===== src/rtl/uart_rx_param.sv =====
// Parametrised UART receiver: 3-sample majority vote per bit, false-start rejection,
// first-word-fall-through receive FIFO with per-word parity/framing flags and sticky overrun.
module uart_rx_param #(
  parameter int unsigned CLK_PER_BIT = 5208,
  parameter int unsigned DATA_BITS   = 8,
  parameter int unsigned PARITY      = 1,
  parameter int unsigned STOP_BITS   = 1,
  parameter int unsigned FIFO_DEPTH  = 4
) (
  input  logic                 clk,
  input  logic                 rst,
  input  logic                 rx,
  input  logic                 rd_en,
  input  logic                 ovr_clr,
  output logic [DATA_BITS-1:0] rd_data,
  output logic                 rd_parity_err,
  output logic                 rd_frame_err,
  output logic                 empty,
  output logic                 full,
  output logic                 overrun,
  output logic                 busy
);
  localparam int unsigned H  = CLK_PER_BIT / 2;
  localparam int unsigned CW = $clog2(CLK_PER_BIT);
  localparam int unsigned AW = $clog2(FIFO_DEPTH);
  localparam int unsigned WW = DATA_BITS + 2;

  localparam logic [CW-1:0] CNT_S0    = CW'(H - 1);
  localparam logic [CW-1:0] CNT_S1    = CW'(H);
  localparam logic [CW-1:0] CNT_DEC   = CW'(H + 1);
  localparam logic [CW-1:0] CNT_END   = CW'(CLK_PER_BIT - 1);
  localparam logic [3:0]    LAST_DATA = 4'(DATA_BITS - 1);
  localparam logic [3:0]    LAST_STOP = 4'(STOP_BITS - 1);
  localparam logic          ODD       = (PARITY == 2);
  localparam logic [AW:0]   CNT_FULL  = (AW + 1)'(FIFO_DEPTH);

  typedef enum logic [2:0] {S_IDLE, S_START, S_DATA, S_PARITY, S_STOP} state_t;

  state_t               state_q, state_d;
  logic                 sync1, rxs;
  logic [CW-1:0]        cnt;
  logic [3:0]           bit_idx;
  logic [1:0]           samp;
  logic [DATA_BITS-1:0] shreg;
  logic                 par_err, frm_err;
  logic                 vote, decide, bit_end, push;

  logic [WW-1:0]        mem [FIFO_DEPTH];
  logic [AW-1:0]        wr_ptr, rd_ptr;
  logic [AW:0]          count;
  logic [WW-1:0]        word, head;
  logic                 do_push, do_pop, drop;

  always_ff @(posedge clk) begin
    if (rst) begin
      sync1 <= 1'b1;
      rxs   <= 1'b1;
    end else begin
      sync1 <= rx;
      rxs   <= sync1;
    end
  end

  // Third sample is the live rxs at the decision count.
  assign vote    = (samp[0] & samp[1]) | (samp[0] & rxs) | (samp[1] & rxs);
  assign decide  = (cnt == CNT_DEC);
  assign bit_end = (cnt == CNT_END);

  always_ff @(posedge clk) begin
    if (rst) state_q <= S_IDLE;
    else     state_q <= state_d;
  end

  always_comb begin
    state_d = state_q;
    push    = 1'b0;
    case (state_q)
      S_IDLE:   if (!rxs) state_d = S_START;
      S_START: begin
        if (decide && vote) state_d = S_IDLE;
        else if (bit_end)   state_d = S_DATA;
      end
      S_DATA:   if (bit_end && bit_idx == LAST_DATA) state_d = (PARITY != 0) ? S_PARITY : S_STOP;
      S_PARITY: if (bit_end) state_d = S_STOP;
      S_STOP: begin
        if (decide && bit_idx == LAST_STOP) begin
          state_d = S_IDLE;
          push    = 1'b1;
        end
      end
      default:  state_d = S_IDLE;
    endcase
  end

  always_ff @(posedge clk) begin
    if (rst) begin
      cnt     <= '0;
      bit_idx <= '0;
      samp    <= '1;
      shreg   <= '0;
      par_err <= 1'b0;
      frm_err <= 1'b0;
    end else begin
      if (state_q == S_IDLE || bit_end) cnt <= '0;
      else                              cnt <= cnt + CW'(1);

      if (state_d != state_q) bit_idx <= '0;
      else if (bit_end)       bit_idx <= bit_idx + 4'd1;

      if (cnt == CNT_S0) samp[0] <= rxs;
      if (cnt == CNT_S1) samp[1] <= rxs;

      if (state_q == S_IDLE) begin
        par_err <= 1'b0;
        frm_err <= 1'b0;
      end
      if (state_q == S_DATA && decide)   shreg   <= {vote, shreg[DATA_BITS-1:1]};
      if (state_q == S_PARITY && decide) par_err <= (^shreg) ^ vote ^ ODD;
      if (state_q == S_STOP && decide && !vote) frm_err <= 1'b1;
    end
  end

  assign busy = (state_q != S_IDLE);

  // Last stop bit's vote is folded in directly since the word is pushed on its decision edge.
  assign word    = {shreg, par_err, frm_err | ~vote};
  assign empty   = (count == '0);
  assign full    = (count == CNT_FULL);
  assign do_pop  = rd_en & ~empty;
  assign do_push = push & (~full | rd_en);
  assign drop    = push & full & ~rd_en;

  always_ff @(posedge clk) begin
    if (do_push) mem[wr_ptr] <= word;
  end

  always_ff @(posedge clk) begin
    if (rst) begin
      wr_ptr  <= '0;
      rd_ptr  <= '0;
      count   <= '0;
      overrun <= 1'b0;
    end else begin
      if (do_push) wr_ptr <= wr_ptr + AW'(1);
      if (do_pop)  rd_ptr <= rd_ptr + AW'(1);
      case ({do_push, do_pop})
        2'b10:   count <= count + (AW + 1)'(1);
        2'b01:   count <= count - (AW + 1)'(1);
        default: count <= count;
      endcase
      if (drop)         overrun <= 1'b1;
      else if (ovr_clr) overrun <= 1'b0;
    end
  end

  assign head          = empty ? '0 : mem[rd_ptr];
  assign rd_data       = head[WW-1:2];
  assign rd_parity_err = head[1];
  assign rd_frame_err  = head[0];

endmodule


===== config.mk =====
export PLATFORM = ihp-sg13g2
export DESIGN_NAME = uart_rx_param
export DESIGN_NICKNAME = d
export VERILOG_FILES = /design/src/rtl/uart_rx_param.sv
export SDC_FILE = /design/constraint.sdc
export NUM_CORES = 1
export LEC_CHECK = 0
export ABC_AREA = 1
export BUFFER_PORTS_ARGS = -buffer_cell sg13g2_buf_4
export CAP_MARGIN = 40
export CORE_AREA = 24 24 168 171
export CTS_CLUSTER_DIAMETER = 30
export DETAILED_ROUTE_END_ITERATION = 8
export DIE_AREA = 0 0 192 195
export HOLD_SLACK_MARGIN = 0.12
export MAX_ROUTING_LAYER = Metal4
export PLACE_DENSITY_LB_ADDON = 0.3
export SLEW_MARGIN = 30
export SYNTH_ARGS = -nofsm -noshare
export SYNTH_HDL_FRONTEND = slang
export SYNTH_SLANG_ARGS = --single-unit

===== constraint.sdc =====
create_clock -name clk -period 1.9 [get_ports clk]
set_clock_uncertainty 0.05 [all_clocks]
set_input_delay 0.57 -clock clk [delete_from_list [all_inputs] [get_ports clk]]
set_output_delay 0.57 -clock clk [all_outputs]
set_load 0.05 [all_outputs]

===== ihp-sg13g2_excerpts/config.mk =====
# From ihp-sg13g2/config.mk (excerpt)
# A value set with ?= is a default, which the design's own settings replace.
export DONT_USE_CELLS += \
sg13g2_lgcp_1 \
sg13g2_sighold \
sg13g2_slgcp_1 \
sg13g2_dfrbp_2
export CORE_MARGIN ?= 17.5
export PLACE_DENSITY ?= 0.65
export MIN_ROUTING_LAYER    ?= Metal2
export MAX_ROUTING_LAYER    ?= Metal5

===== ihp-sg13g2_excerpts/tech.lef =====
# From ihp-sg13g2/lef/sg13g2_tech.lef (excerpt)
LAYER Metal1
  TYPE ROUTING ;
  DIRECTION HORIZONTAL ;
  PITCH 0.42 ;
  WIDTH 0.16 ;
END Metal1
LAYER Metal2
  TYPE ROUTING ;
  DIRECTION VERTICAL ;
  PITCH 0.48 ;
  WIDTH 0.20 ;
END Metal2
LAYER Metal3
  TYPE ROUTING ;
  DIRECTION HORIZONTAL ;
  PITCH 0.42 ;
  WIDTH 0.20 ;
END Metal3
LAYER Metal4
  TYPE ROUTING ;
  DIRECTION VERTICAL ;
  PITCH 0.48 ;
  WIDTH 0.20 ;
END Metal4
LAYER Metal5
  TYPE ROUTING ;
  DIRECTION HORIZONTAL ;
  PITCH 0.42 ;
  WIDTH 0.20 ;
END Metal5
# From ihp-sg13g2/lef/sg13g2_stdcell.lef (excerpt)
SITE CoreSite
  CLASS CORE ;
  SIZE 0.48 BY 3.78 ;
END CoreSite

===== ihp-sg13g2_excerpts/setRC.tcl =====
# From ihp-sg13g2/setRC.tcl (excerpt)
# Resistance in kohm and capacitance in pF, per um of wire. Final timing uses extracted values instead.
set_layer_rc -layer Metal2 -resistance 2.53519E-03 -capacitance 1.69121E-04
set_layer_rc -layer Metal3 -resistance 1.54329E-03 -capacitance 1.82832E-04
set_layer_rc -layer Metal4 -resistance 6.31424E-04 -capacitance 1.66454E-04
set_layer_rc -layer Metal5 -resistance 6.84051E-04 -capacitance 8.57431E-05
set_wire_rc -signal -resistance 2.07259E-03 -capacitance 1.73072E-04
set_wire_rc -clock -resistance 2.48603E-03 -capacitance 1.44812E-04

===== ihp-sg13g2_excerpts/cells.lib =====
/* Excerpt of the cell library that the flow read, with its values unchanged. It holds, for a
   selection of cell families, the type with the most total area after synthesis (run 1). It also
   covers part of the worst setup path after layout (run 1). Some of that path's arcs have their
   delay table, with only the index points near the path's slews and loads. Of an arc's conditions,
   only those that set its delay on the path are kept. Other cells, attributes and tables are
   omitted. */
/* ihp-sg13g2/lib/sg13g2_stdcell_typ_1p20V_25C.lib */
library (sg13g2_stdcell_typ_1p20V_25C) {
  delay_model : table_lookup;
  capacitive_load_unit (1,pf);
  leakage_power_unit : "1pW";
  time_unit : "1ns";
  voltage_unit : "1V";
  input_threshold_pct_fall : 50;
  input_threshold_pct_rise : 50;
  nom_temperature : 25;
  nom_voltage : 1.2;
  output_threshold_pct_fall : 50;
  output_threshold_pct_rise : 50;
  slew_lower_threshold_pct_fall : 20;
  slew_lower_threshold_pct_rise : 20;
  slew_upper_threshold_pct_fall : 80;
  slew_upper_threshold_pct_rise : 80;
  operating_conditions (sg13g2_stdcell_typ_1p20V_25C) {
    process : 1;
    temperature : 25;
    voltage : 1.2;
  }
  lu_table_template (TIMING_DELAY_7x7ds1) {
    variable_1 : input_net_transition;
    variable_2 : total_output_net_capacitance;
  }
  cell (sg13g2_a21oi_1) {
    area : 9.072;
    cell_leakage_power : 114.477;
    pin (Y) {
      direction : "output";
      function : "!((A1*A2)+B1)";
      max_capacitance : 0.3;
      timing () {
        related_pin : "A1";
        timing_sense : negative_unate;
        timing_type : combinational;
        cell_rise (TIMING_DELAY_7x7ds1) {
          index_1 ("0.0186, 0.0966, 0.174");
          index_2 ("0.001, 0.0234");
          values ( \
            "0.0469102, 0.178703", \
            "0.0726478, 0.211162", \
            "0.0867366, 0.238452" \
          );
        }
      }
    }
    pin (A1) {
      direction : "input";
      capacitance : 0.00301392;
    }
    pin (A2) {
      direction : "input";
      capacitance : 0.00304949;
    }
    pin (B1) {
      direction : "input";
      capacitance : 0.00287829;
    }
  }
  cell (sg13g2_buf_1) {
    area : 7.2576;
    pin (X) {
      direction : "output";
      function : "A";
      max_capacitance : 0.3;
      timing () {
        related_pin : "A";
        timing_sense : positive_unate;
        timing_type : combinational;
        cell_fall (TIMING_DELAY_7x7ds1) {
          index_1 ("0.0186, 0.0966");
          index_2 ("0.0234, 0.039");
          values ( \
            "0.107891, 0.142774", \
            "0.142136, 0.177085" \
          );
        }
      }
    }
    pin (A) {
      direction : "input";
      capacitance : 0.00226339;
    }
  }
  cell (sg13g2_buf_4) {
    area : 14.5152;
    pin (X) {
      direction : "output";
      function : "A";
      max_capacitance : 1.2;
      timing () {
        related_pin : "A";
        timing_sense : positive_unate;
        timing_type : combinational;
        cell_rise (TIMING_DELAY_7x7ds1) {
          index_1 ("0.0186, 0.0966, 0.174");
          index_2 ("0.001, 0.0936, 0.156");
          values ( \
            "0.0708627, 0.146472, 0.190494", \
            "0.112562, 0.189354, 0.233147", \
            "0.142069, 0.221334, 0.264958" \
          );
        }
      }
    }
    pin (A) {
      direction : "input";
      capacitance : 0.00370215;
    }
  }
  cell (sg13g2_dfrbpq_1) {
    area : 48.9888;
    cell_leakage_power : 510.516;
    pin (Q) {
      direction : "output";
      function : "IQ";
      max_capacitance : 0.3;
      timing () {
        related_pin : "CLK";
        timing_sense : non_unate;
        timing_type : rising_edge;
        cell_rise (TIMING_DELAY_7x7ds1) {
          index_1 ("0.0186, 0.0966");
          index_2 ("0.001, 0.0234, 0.039");
          values ( \
            "0.156312, 0.221556, 0.264872", \
            "0.193883, 0.259702, 0.303134" \
          );
        }
      }
    }
    pin (CLK) {
      direction : "input";
      capacitance : 0.00276968;
    }
    pin (D) {
      direction : "input";
      capacitance : 0.00141962;
    }
    pin (RESET_B) {
      direction : "input";
      capacitance : 0.00508666;
    }
    ff (IQ,IQN) {
      clear : "RESET_B'";
      clocked_on : "CLK";
      next_state : "D";
    }
  }
  cell (sg13g2_inv_1) {
    area : 5.4432;
    cell_leakage_power : 63.0032;
    pin (Y) {
      direction : "output";
      function : "!(A)";
      max_capacitance : 0.3;
    }
    pin (A) {
      direction : "input";
      capacitance : 0.00286745;
    }
  }
  cell (sg13g2_inv_2) {
    area : 7.2576;
    pin (Y) {
      direction : "output";
      function : "!(A)";
      max_capacitance : 0.6;
      timing () {
        related_pin : "A";
        timing_sense : negative_unate;
        timing_type : combinational;
        cell_fall (TIMING_DELAY_7x7ds1) {
          index_1 ("0.0186, 0.0966, 0.174");
          index_2 ("0.001, 0.0468");
          values ( \
            "0.0173028, 0.0716669", \
            "0.0342181, 0.117249", \
            "0.0429622, 0.15119" \
          );
        }
      }
    }
    pin (A) {
      direction : "input";
      capacitance : 0.00567488;
    }
  }
  cell (sg13g2_nand2_1) {
    area : 7.2576;
    cell_leakage_power : 81.2456;
    pin (Y) {
      direction : "output";
      function : "!(A*B)";
      max_capacitance : 0.3;
    }
    pin (A) {
      direction : "input";
      capacitance : 0.00288593;
    }
    pin (B) {
      direction : "input";
      capacitance : 0.00297812;
    }
  }
  cell (sg13g2_o21ai_1) {
    area : 9.072;
    cell_leakage_power : 126.64;
    pin (Y) {
      direction : "output";
      function : "!((A1+A2)*B1)";
      max_capacitance : 0.3;
      timing () {
        related_pin : "B1";
        timing_sense : negative_unate;
        timing_type : combinational;
        when : "(!A1 * A2)";
        cell_fall (TIMING_DELAY_7x7ds1) {
          index_1 ("0.0186, 0.0966, 0.174");
          index_2 ("0.001, 0.0234, 0.039");
          values ( \
            "0.0305325, 0.125421, 0.189685", \
            "0.0513187, 0.164905, 0.230136", \
            "0.0623565, 0.198658, 0.268314" \
          );
        }
      }
    }
    pin (A1) {
      direction : "input";
      capacitance : 0.00337155;
    }
    pin (A2) {
      direction : "input";
      capacitance : 0.0033406;
    }
    pin (B1) {
      direction : "input";
      capacitance : 0.00320963;
    }
  }
}

### The excerpt's cells in the synthesized netlist (run 1)

Instances and area
* dfrbpq_1: count 84, area of all instances 4115.1 sq um
* o21ai_1: count 66, area of all instances 598.8 sq um
* nand2_1: count 79, area of all instances 573.4 sq um
* a21oi_1: count 46, area of all instances 417.3 sq um
* inv_1: count 56, area of all instances 304.8 sq um
* buf_4: count 8, area of all instances 116.1 sq um
* buf_1: count 10, area of all instances 72.6 sq um
* inv_2: count 3, area of all instances 21.8 sq um
* types not in the excerpt (17): count 154, area of all instances 1476.9 sq um
* total: count 506, area of all instances 7696.7 sq um

### Slew, load and delay along the final worst setup path (run 1)

Extracted parasitics: loads include the wires, and delays are computed at the effective capacitance, not at the whole load.

* path type: flip-flop to output port
* launch clock arrival: 0.2934 ns

Arc by arc
* dfrbpq_1: pins CLK -> Q, transitions rise -> rise, input wire delay 0.0000 ns, slew at the input 0.0282 ns, load 0.0202 pF, arc delay 0.2167 ns
* inv_2: pins A -> Y, transitions rise -> fall, input wire delay 0.0003 ns, slew at the input 0.0893 ns, load 0.0381 pF, arc delay 0.0967 ns
* buf_1: pins A -> X, transitions fall -> fall, input wire delay 0.0003 ns, slew at the input 0.0808 ns, load 0.0236 pF, arc delay 0.1356 ns
* a21oi_1: pins A1 -> Y, transitions fall -> rise, input wire delay 0.0001 ns, slew at the input 0.0796 ns, load 0.0044 pF, arc delay 0.0880 ns
* o21ai_1: pins B1 -> Y, transitions rise -> fall, input wire delay 0.0000 ns, slew at the input 0.0753 ns, load 0.0041 pF, arc delay 0.0606 ns
* a21oi_1: pins A1 -> Y, transitions fall -> rise, input wire delay 0.0000 ns, slew at the input 0.0516 ns, load 0.0082 pF, arc delay 0.1009 ns
* buf_4: pins A -> X, transitions rise -> rise, input wire delay 0.0001 ns, slew at the input 0.0948 ns, load 0.0537 pF, arc delay 0.1546 ns

* arrival time: 1.1486 ns
* required time: 1.2800 ns
* path slack: 0.1314 ns

==> reports/summary.md, run 1 <==
## Outcome
• finished, violations left — outcome
• fanout limit — violated checks

## Timing
• 0.222 ns — Worst Hold Margin
• 0 ns — Total Negative Setup Slacks
• 565 MHz — Max Fclk
• 0.888 — worst slew slack as a fraction of its limit
• 1.77 ns — Final Critical Period
• 0 — Final Max Tran Viols
• 0 — final hold violation count
• 0.931 — final clock period utilization by the worst path
• 0.281 ns — slew at the pin closest to its max-slew limit
• false — setup repair after global routing missed its margin
• 1 — max-fanout violation count
• 0 — Setup Viol. Count Final

## Power
• 0.751 uW — cell leakage power
• 4.53 mV — maximum VDD drop
• 457 mW/mm^2 — power per unit of standard cell area

## Clock network
• 0.03 ns — clock slew at reported path FFs
• 2 — maximum clock path buffer count
• 0.29 ns — insertion delay of the later-clocked pin in the worst-skew pair
• 17 — number of buffers inserted during clock tree synthesis
• sg13g2_buf_8 — Clock Tree Root
• done — CTS tree
• 4 — number of levels in the clock H-tree
• 0 — hold buffer count at cts
• 84 — Sinks on Clock Net

## Global routing
• 17 — largest net degree at the start of global routing
• 3,458 — number of global-route vias before repair
• 0 — total global routing overflow
• 0 — initial antenna violation count
• 20.7 mm — global-route wire length before repair
• 0.0655 — total routing resource utilization after global routing

## Routing
• 3,428 — DR vias
• 5.34 — routed vias/inst
• 151 — starting DRC count in detailed routing
• 12.4 mm — WL final
• 4 — number of detailed-route iterations in the first pass
• 19.2 um — WL per Instance
• 0 — number of design rule violations left after detail routing
• 0 — Post-DRT Antenna Nets

## Floorplan
• 195 um — vertical die dimension
• 38 — standard-cell row count
• 0.0374 sq mm — total die area
• 192 um — width of the die
• 19 — # IOs
• 0.372 — Initial Util
• 0.0207 sq mm — Core Box Area
• 0 — Tapcell Cnt

## Worst setup path
• 0.22 ns — delay of the slowest critical-path stage
• inv_2, buf_1, a21oi_1, o21ai_1, a21oi_1, buf_4 — cells along the critical path
• sg13g2_a21oi_1 — crit-path most repeated cell
• 8 — crit-path max FO
• register to output port — classification of the worst setup path
• buffers and inverters — kind of cell adding the most delay to the critical path
• output port — kind of capture point of the worst setup path
• sg13g2_dfrbpq_1 — critical path's slowest cell
• 1.28 ns — Data required, critical path
• register — startpoint type of the worst setup path
• 1.15 ns — arrival time of data at the critical path endpoint
• 3 — Buffers & Inverters on Critical Path

## Final layout
• 0.111 — share of final-layout standard cells stronger than drive strength 1
• 0 — count of inserted antenna diode cells
• 1,249 — fill cell count
• 637 — final net count
• 21.9% — area overhead of the layout relative to synthesis

## Yosys
• 0.00770 sq mm — Mapped Area
• 0.535 — Synth top area share
• 15.2 sq um — Mapped Avg Cell Area
• 0.535 — sequential share of the synthesized area
• 84 — register bit total from synthesis
• sg13g2_dfrbpq_1 — cell with the most instances after synthesis
• sg13g2_dfrbpq_1 — Yosys top cell by area
• sg13g2_dfrbpq_1 — flip-flop cell with the highest count after synthesis
• sg13g2_dfrbpq_1 53%, sg13g2_o21ai_1 7.8%, sg13g2_nand2_1 7.4% — top cells by area in the synthesized netlist
• 25 — Cell variety after synth
• 506 — Synth Instances
• 84 x sg13g2_dfrbpq_1, 79 x sg13g2_nand2_1, 66 x sg13g2_o21ai_1 — most used standard cells in the synthesized netlist
• 1 — number of warnings reported in the yosys synthesis log

## Worst hold path
• register to register — path type of the worst min-delay path

## Placement
• 9.68 mm — total half-perimeter wirelength after legalization and detailed placement
• 0.580 — final weighted congestion of routability-driven global placement
• 18 — count of port buffers added during placement

## Job
• 0 — maximum capacitance violations

stage by stage:
stage	setup slack [ns]	utilization	std cells	power, uW	cell area, sq um
5_1_grt	0.00317	0.454	642	4410	9390
2_1_floorplan	0.286	-	589	2450	8300
4_1_cts	0.0243	0.452	639	4330	9340
3_3_place_gp	0.239	0.412	610	2460	8530
6_report	0.131	0.454	642	4290	9390
3_5_place_dp	0.209	0.412	610	2460	8530
cell usage in the layout, fill, tap and decap left out, types with 20 or more instances in the layout:
cell | Yosys | final
sg13g2_nor2_1 | 34 | 34
sg13g2_nand3_1 | 23 | 23
sg13g2_nand2_1 | 79 | 79
sg13g2_tiehi | 1 | 84
sg13g2_o21ai_1 | 66 | 66
sg13g2_buf_4 | 8 | 20
sg13g2_nor3_1 | 21 | 21
sg13g2_dfrbpq_1 | 84 | 84
sg13g2_a21oi_1 | 46 | 46
sg13g2_nand2b_1 | 24 | 24
sg13g2_inv_1 | 56 | 66
repair_timing:
item | 4_1_cts | 5_1_grt
resized for setup | 1 | 5
endpoints found under the setup margin | 8 | 12
pin swaps | 0 | 1
setup buffers | 0 | 3
logic make-up (layout without fill, tap and decap cells):
family / after synthesis / in the layout / share of synthesized area
other: 1 / 84 / 0.000943
XOR/XNOR: 12 / 12 / 0.0226
AO/OA/AOI/OAI: 112 / 112 / 0.132
buffers and inverters: 81 / 134 / 0.0724
AND/OR/NAND/NOR: 216 / 216 / 0.237
flip-flops: 84 / 84 / 0.535
path summary, 6_finish.rpt:
check,startpoint,to,slack (ns),depth (start not counted)
worst max register to register,cnt[5],mem[3][8],0.25,9
worst max-delay path,register,rd_data[7],0.13,6
worst min-delay path,sync1,rxs,0.22,1
worst min register to register,sync1,rxs,0.22,1
worst reg2reg max path, delay by kind of cell, from the launching register on:
family	cells	stage delay, ns
AO/OA/AOI/OAI	1	0.09
AND/OR/NAND/NOR	7	0.93
flip-flops	1	0.25
buffers and inverters	1	0.19
final cells by class:
cell class | instances | area, sq um | share of cell area
inverters | 62 | 363 | 0.0387
clock inverters | 12 | 65.3 | 0.00696
repair buffers | 43 | 466 | 0.0497
multi-input cells | 340 | 3020 | 0.321
clock buffers | 17 | 749 | 0.0798
tie cells | 84 | 610 | 0.0650
flip-flops and latches | 84 | 4120 | 0.438
flip-flops by register name, indices dropped and copies added (netlist names), named ones only:
| register | cells |
|---|---|
| overrun | 1 |
| cnt | 13 |
| mem | 40 |
| state_q | 3 |
| count | 3 |
| shreg | 8 |
| rd_ptr | 2 |
| frm_err | 1 |
| sync1 | 1 |
| rxs | 1 |
| wr_ptr | 2 |
| par_err | 1 |
| bit_idx | 4 |
| samp | 2 |
per-layer routing:
| metal | global-route usage | wire [um] |
|---|---|---|
| Metal5 | - | 0 |
| Metal4 | 0.000585 | 256 |
| Metal3 | 0.0739 | 5240 |
| Metal2 | 0.120 | 6860 |
power breakdown:
part / switching, uW / internal (uW)
clock network: 574 / 1280
registers: 1.96 / 2390
logic: 38.0 / 11.6
total: 614 / 3680
Note: power is estimated with default switching activity, not from simulation.
==> run 2: changes to the inputs <==
- ABC_AREA: 1 -> not set
==> reports/summary.md, run 2 <==
## Outcome
• finished, violations left — outcome, unchanged
• fanout limit — violated checks, unchanged

## Yosys
• 84 x sg13g2_dfrbpq_1, 42 x sg13g2_mux2_1, 30 x sg13g2_nor2_1 — most used standard cells in the synthesized netlist, was 84 x sg13g2_dfrbpq_1, 79 x sg13g2_nand2_1, 66 x sg13g2_o21ai_1
• 34 — Cell variety after synth, was 25
• 0.0361 — area fraction in compound gates after synthesis, was 0.132
• 0.536 — sequential share of the synthesized area, was 0.535
• sg13g2_dfrbpq_1 — Yosys top cell by area, unchanged
• simple AND/OR/NAND/NOR gates — dominant combinational cell family by area after synthesis, unchanged
• 384 — Synth Instances, was 506
• 0.0567 — post-synthesis share of cell area spent on xor and xnor gates, was 0.0226
• 20.0 sq um — Mapped Avg Cell Area, was 15.2 sq um
• sg13g2_dfrbpq_1 — cell with the most instances after synthesis, unchanged
• 0.173 — post-synthesis simple-gate area fraction, was 0.237
• 0.00768 sq mm — Mapped Area, was 0.00770 sq mm
• 0.149 — post-synthesis mux area share, was 0
• 0.536 — Synth top area share, was 0.535
• 84 — register bit total from synthesis, unchanged
• 1 — number of warnings reported in the yosys synthesis log, unchanged
• sg13g2_dfrbpq_1 54%, sg13g2_mux2_1 9.9%, sg13g2_mux4_1 5.0% — top cells by area in the synthesized netlist, was sg13g2_dfrbpq_1 53%, sg13g2_o21ai_1 7.8%, sg13g2_nand2_1 7.4%
• sg13g2_dfrbpq_1 — flip-flop cell with the highest count after synthesis, unchanged

## Worst setup path
• 6 — FF-to-FF path depth, was 9
• 8 — crit-path max FO, unchanged
• output port — kind of capture point of the worst setup path, unchanged
• 1.28 ns — Data required, critical path, about the same
• rd_parity_err — end point of the critical path, was rd_data[7]
• bit_idx[0] — startpoint of the most critical register-to-register path, was cnt[5]
• register — startpoint type of the worst setup path, unchanged
• 1.12 ns — arrival time of data at the critical path endpoint, was 1.15 ns
• 0.28 ns — Reg2Reg Setup Slack, was 0.25 ns
• mem[0][2] — Reg2Reg Capture Point, was mem[3][8]
• register to output port — classification of the worst setup path, unchanged

## Clock network
• sg13g2_buf_8 — Clock Tree Root, unchanged
• 0 — Setup Fix Bufs, Post-CTS, unchanged
• done — CTS tree, unchanged
• 0.29 ns — insertion delay of the later-clocked pin in the worst-skew pair, about the same
• 2 — maximum clock path buffer count, unchanged
• 0 — hold buffer count at cts, unchanged
• 4 — number of levels in the clock H-tree, unchanged
• 0 — post-CTS resize count, was 1
• 0.03 ns — clock slew at reported path FFs, about the same
• 17 — number of buffers inserted during clock tree synthesis, unchanged
• 84 — Sinks on Clock Net, unchanged

## Routing
• 4 — number of detailed-route iterations in the first pass, unchanged
• 0 — number of design rule violations left after detail routing, unchanged
• 4.77 mm — Detail Route Metal3 WL, was 5.24 mm
• 136 — starting DRC count in detailed routing, was 151
• 6.43 mm — Metal2 routed wirelength after detailed routing, was 6.86 mm
• Metal4 — topmost layer with routed signal wires, unchanged
• 149 um — Metal4 routed wirelength, was 256 um
• 5.51 — routed vias/inst, was 5.34
• 11.4 mm — WL final, was 12.4 mm
• 0 — Post-DRT Antenna Nets, unchanged
• 2,763 — DR vias, was 3,428
• 22.7 um — WL per Instance, was 19.2 um

## Power
• 20.0 mV — maximum VDD drop, was 4.53 mV
• 463 mW/mm^2 — power per unit of standard cell area, was 457 mW/mm^2
• 0.766 uW — cell leakage power, was 0.751 uW

## Timing
• 0 — Final Max Tran Viols, unchanged
• 1.74 ns — Final Critical Period, was 1.77 ns
• 0.291 ns — slew at the pin closest to its max-slew limit, was 0.281 ns
• 1 — max-fanout violation count, unchanged
• 0 — Setup Viol. Count Final, unchanged
• 0 — final hold violation count, unchanged
• 0.884 — worst slew slack as a fraction of its limit, was 0.888
• 0.915 — final clock period utilization by the worst path, was 0.931
• 0.231 ns — Worst Hold Margin, was 0.222 ns
• false — setup repair after global routing missed its margin, unchanged
• 575 MHz — Max Fclk, was 565 MHz
• 0.162 ns — post-route worst setup slack, was 0.131 ns
• 0 ns — Total Negative Setup Slacks, unchanged

## Floorplan
• 0.0207 sq mm — Core Box Area, unchanged
• 192 um — width of the die, unchanged
• 0 — Tapcell Cnt, unchanged
• 0.371 — Initial Util, was 0.372
• 38 — standard-cell row count, unchanged
• 19 — # IOs, unchanged
• 195 um — vertical die dimension, unchanged
• 0.0374 sq mm — total die area, unchanged

## Final layout
• 1,203 — fill cell count, was 1,249
• 0 — count of inserted antenna diode cells, unchanged
• 20.6% — area overhead of the layout relative to synthesis, was 21.9%
• mem x40, cnt x13, shreg x8 — registers with the highest flip-flop counts, unchanged
• mem — Reg with most FFs, unchanged
• 40 — number of flip-flops in the largest register, unchanged
• 0.0998 — share of final-layout standard cells stronger than drive strength 1, was 0.111
• 84 x sg13g2_dfrbpq_1, 84 x sg13g2_tiehi, 42 x sg13g2_mux2_1 — commonest cells after routing, fill and taps aside, was 84 x sg13g2_dfrbpq_1, 84 x sg13g2_tiehi, 79 x sg13g2_nand2_1
• 496 — final net count, was 637

## Global routing
• 2,866 — number of global-route vias before repair, was 3,458
• 0 — initial antenna violation count, unchanged
• 0 — total global routing overflow, unchanged
• 18.6 mm — global-route wire length before repair, was 20.7 mm
• 17 — largest net degree at the start of global routing, unchanged
• 0.0598 — total routing resource utilization after global routing, was 0.0655

## Worst hold path
• register to register — path type of the worst min-delay path, unchanged

## Placement
• 8.45 mm — total half-perimeter wirelength after legalization and detailed placement, was 9.68 mm
• 0.585 — final weighted congestion of routability-driven global placement, was 0.580
• 18 — count of port buffers added during placement, unchanged
• 0.262 ns — worst slack after detailed placement, was 0.209 ns

## Job
• 0 — maximum capacitance violations, unchanged

## run 2: cell types whose count changed after synthesis, moves of 17 or more
cell             before  now
sg13g2_o21ai_1       66    3
sg13g2_nand2_1       79   27
sg13g2_mux2_1         0   42
sg13g2_inv_1         56   15
sg13g2_a21oi_1       46   18
sg13g2_nand2b_1      24    7
## run 2: final cells by class
| cell class | count | area (sq um) | area share |
|---|---|---|---|
| clock buffer | 17 | 749 | 0.0809 |
| clock inverter | 12 | 65.3 | 0.00705 |
| inverter | 15 | 81.6 | 0.00881 |
| multi-input combinational | 250 | 3190 | 0.344 |
| sequential | 84 | 4120 | 0.444 |
| tie | 84 | 610 | 0.0658 |
| timing repair buffer | 39 | 461 | 0.0497 |
## run 2: worst min-delay path by stage
stage / startpoint / endpoint / slack (ns) / cells after the start
4_1_cts: sync1 / rxs / 0.23 / 1
6_report: sync1 / rxs / 0.23 / 1
5_1_grt: sync1 / rxs / 0.24 / 1
2_1_floorplan: frm_err / frm_err / 0.21 / 2
3_5_place_dp: sync1 / rxs / 0.22 / 1
3_3_place_gp: sync1 / rxs / 0.22 / 1
## run 2: worst max-delay path: stages (launching register included)
cell	delay, ns
sg13g2_dfrbpq_1	0.25
sg13g2_buf_8	0.15
sg13g2_mux4_1	0.23
sg13g2_nor2b_1	0.08
sg13g2_buf_4	0.11
## run 2: power by group
| part | switching [uW] | total (uW) | internal, uW |
|---|---|---|---|
| Combinational | 36.9 | 48.5 | 11.6 |
| Clock | 578 | 1860 | 1280 |
| Sequential | 1.88 | 2390 | 2390 |
## run 2: metal layers
metal | track usage | vias up
Metal2 | 0.113 | 1199
Metal4 | 0 | 0
Metal5 | - | -
Metal3 | 0.0655 | 30
Metal1 | - | 1534
## run 2: metrics by stage
| step | cell area (sq um) | cells | total power [uW] | utilization |
|---|---|---|---|---|
| floorplan | 8290 | 467 | 2450 | - |
| global placement | 8440 | 472 | 2460 | 0.408 |
| detailed placement | 8440 | 472 | 2460 | 0.408 |
| CTS | 9260 | 501 | 4330 | 0.448 |
| global route | 9270 | 501 | 4400 | 0.448 |
| finish | 9270 | 501 | 4290 | 0.448 |
## run 2: cell families after synthesis
logic type / after synthesis
AOI/OAI and AO/OA: 28
DFF: 84
and+or+nand+nor: 140
xor gates and xnor gates: 30
buffers and inverters: 49
other: 1
muxes: 52
==> run 3: changes to the inputs <==
- CORE_AREA: 24 24 168 171 -> 24 24 134 137
- DIE_AREA: 0 0 192 195 -> 0 0 158 161
==> reports/summary.md, run 3 (synthesized netlist as in run 2, its figures left out) <==
## Timing
• 557 MHz — Max Fclk, was 575 MHz
• 1 — max-fanout violation count, unchanged
• 0 — Setup Viol. Count Final, unchanged
• 0 — final hold violation count, unchanged
• 0 — Final Max Tran Viols, unchanged
• 0 ns — Total Negative Setup Slacks, unchanged
• 0.851 — worst slew slack as a fraction of its limit, was 0.884
• 0.945 — final clock period utilization by the worst path, was 0.915
• 0.375 ns — slew at the pin closest to its max-slew limit, was 0.291 ns
• false — setup repair after global routing missed its margin, unchanged
• 1.79 ns — Final Critical Period, was 1.74 ns

## Final layout
• 40 — number of flip-flops in the largest register, unchanged
• mem x40, cnt x13, shreg x8 — registers with the highest flip-flop counts, unchanged
• 499 — final net count, was 496
• 504 — count of non-filler cells in the finished layout, was 501
• mem — Reg with most FFs, unchanged
• 0 — count of inserted antenna diode cells, unchanged
• 84 x sg13g2_dfrbpq_1, 84 x sg13g2_tiehi, 42 x sg13g2_mux2_1 — commonest cells after routing, fill and taps aside, unchanged
• 0.101 — share of final-layout standard cells stronger than drive strength 1, was 0.0998
• 16.3% — area overhead of the layout relative to synthesis, was 20.6%

## Floorplan
• 29 — standard-cell row count, was 38
• 161 um — vertical die dimension, was 195 um
• 158 um — width of the die, was 192 um
• 0 — Tapcell Cnt, unchanged
• 0.638 — Initial Util, was 0.371
• 0.0254 sq mm — total die area, was 0.0374 sq mm
• 0.0120 sq mm — Core Box Area, was 0.0207 sq mm
• 19 — # IOs, unchanged

## Routing
• 4.61 mm — Detail Route Metal3 WL, was 4.77 mm
• 5.74 — routed vias/inst, was 5.51
• 23.0 um — WL per Instance, was 22.7 um
• 11.6 mm — WL final, was 11.4 mm
• 6.55 mm — Metal2 routed wirelength after detailed routing, was 6.43 mm
• 2,893 — DR vias, was 2,763
• 0 — Post-DRT Antenna Nets, unchanged
• 4 — number of detailed-route iterations in the first pass, unchanged
• 444 um — Metal4 routed wirelength, was 149 um
• 0 — number of design rule violations left after detail routing, unchanged
• 198 — starting DRC count in detailed routing, was 136

## Global routing
• 0.0916 — total routing resource utilization after global routing, was 0.0598
• 0 — total global routing overflow, unchanged
• 3,008 — number of global-route vias before repair, was 2,866
• 0 — initial antenna violation count, unchanged
• 19.3 mm — global-route wire length before repair, was 18.6 mm
• 17 — largest net degree at the start of global routing, unchanged

## Clock network
• 84 — Sinks on Clock Net, unchanged
• 0.04 ns — clock slew at reported path FFs, was 0.03 ns
• 0.33 ns — insertion delay of the later-clocked pin in the worst-skew pair, was 0.29 ns
• 0 — hold buffer count at cts, unchanged
• 17 — number of buffers inserted during clock tree synthesis, unchanged
• done — CTS tree, unchanged
• sg13g2_buf_4 — Clock Tree Root, was sg13g2_buf_8
• 4 — number of levels in the clock H-tree, unchanged
• 2 — maximum clock path buffer count, unchanged

## Worst setup path
• 1.17 ns — arrival time of data at the critical path endpoint, was 1.12 ns
• 1.28 ns — Data required, critical path, about the same
• 8 — crit-path max FO, unchanged
• register — startpoint type of the worst setup path, unchanged
• register to output port — classification of the worst setup path, unchanged
• output port — kind of capture point of the worst setup path, unchanged

## Power
• 0.315 — Clk pwr share, was 0.432
• 3050 uW — internal power of the cells, was 3680 uW
• 0.014 — Combinational Power Share, was 0.011
• 0.248 uW — cell leakage power, was 0.766 uW
• 508 uW — net switching power of the design, was 617 uW
• 0.143 — sw frac, was 0.144
• 398 mW/mm^2 — power per unit of standard cell area, was 463 mW/mm^2
• 0.671 — share of total power in sequential cells, was 0.556
• 5.07 mV — maximum VDD drop, was 20.0 mV

## Placement
• 8.80 mm — total half-perimeter wirelength after legalization and detailed placement, was 8.45 mm
• 475 — Post-Place Cells, was 472
• 0.551 — final weighted congestion of routability-driven global placement, was 0.585
• 18 — count of port buffers added during placement, unchanged

## Outcome
• finished, violations left — outcome, unchanged
• fanout limit — violated checks, unchanged

## Worst hold path
• register to register — path type of the worst min-delay path, unchanged

## Job
• 0 — maximum capacitance violations, unchanged

==> run 3: cell types whose count changed in the layout (fill, tap and decap cells not counted) <==
| cell | delta |
|---|---|
| sg13g2_buf_4 | +1 |
| sg13g2_nor3_1 | -1 |
| sg13g2_buf_1 | +3 |
| sg13g2_buf_8 | +15 |
| sg13g2_buf_16 | -16 |
| sg13g2_nor3_2 | +1 |
==> run 3: worst max-delay path: stages, from the launching register on <==
cell and delay (ns):
sg13g2_dfrbpq_1 0.26, sg13g2_buf_8 0.15, sg13g2_mux4_1 0.16, sg13g2_nor2b_1 0.12, sg13g2_buf_4 0.15
==> run 3: timing repair <==
| action | CTS | global route |
|---|---|---|
| resized for setup | 2 | 2 |
| setup endpoints to repair | 8 | 8 |
| hold endpoints to repair | 0 | 0 |
| pin swaps | 0 | 0 |
| setup buffers | 0 | 0 |
==> run 3: cell type report <==
class,count,area [sq um]
flip-flops and latches,84,4120
multi-input cells,250,3190
fillers,496,3110
tie cells,84,610
repair buffers,42,483
clock buffers,17,392
inverters,15,81.6
clock inverters,12,65.3
==> run 3: final timing paths <==
kind	to	startpoint	depth (start not counted)	slack, ns
worst min-delay path	rxs	sync1	1	0.24
worst max-delay path	rd_data[3]	register	4	0.11
worst min register to register	rxs	sync1	1	0.24
worst max register to register	mem[2][5]	cnt[3]	8	0.21
==> run 3: stage by stage <==
step           hold slack (ns)  worst slack, ns  total power, uW   util  cell area (sq um)
2_1_floorplan            0.212            0.185             2450      -               8290
3_3_place_gp             0.223            0.242             2460  0.702               8460
3_5_place_dp             0.227            0.196             2460  0.702               8460
4_1_cts                  0.240          0.00976             3580  0.741               8930
5_1_grt                  0.256           0.0194             3660  0.742               8940
6_report                 0.237            0.105             3560  0.742               8940
==> run 3: power by group through the flow <==
stage / Combinational, uW / Sequential [uW] / Clock [uW]
global placement: 46.3 / 2410 / 0
finish: 51.0 / 2390 / 1120
detailed placement: 46.8 / 2410 / 0
CTS: 47.0 / 2380 / 1140
floorplan: 34.6 / 2410 / 0
global route: 58.7 / 2380 / 1220
==> run 3: layer usage <==
metal / GRT usage / share of wire / vias to the layer above
Metal5: - / 0 / -
Metal2: 0.179 / 0.56 / 1280
Metal3: 0.0947 / 0.40 / 73
Metal4: 0.000177 / 0.038 / 0
Metal1: - / - / 1540
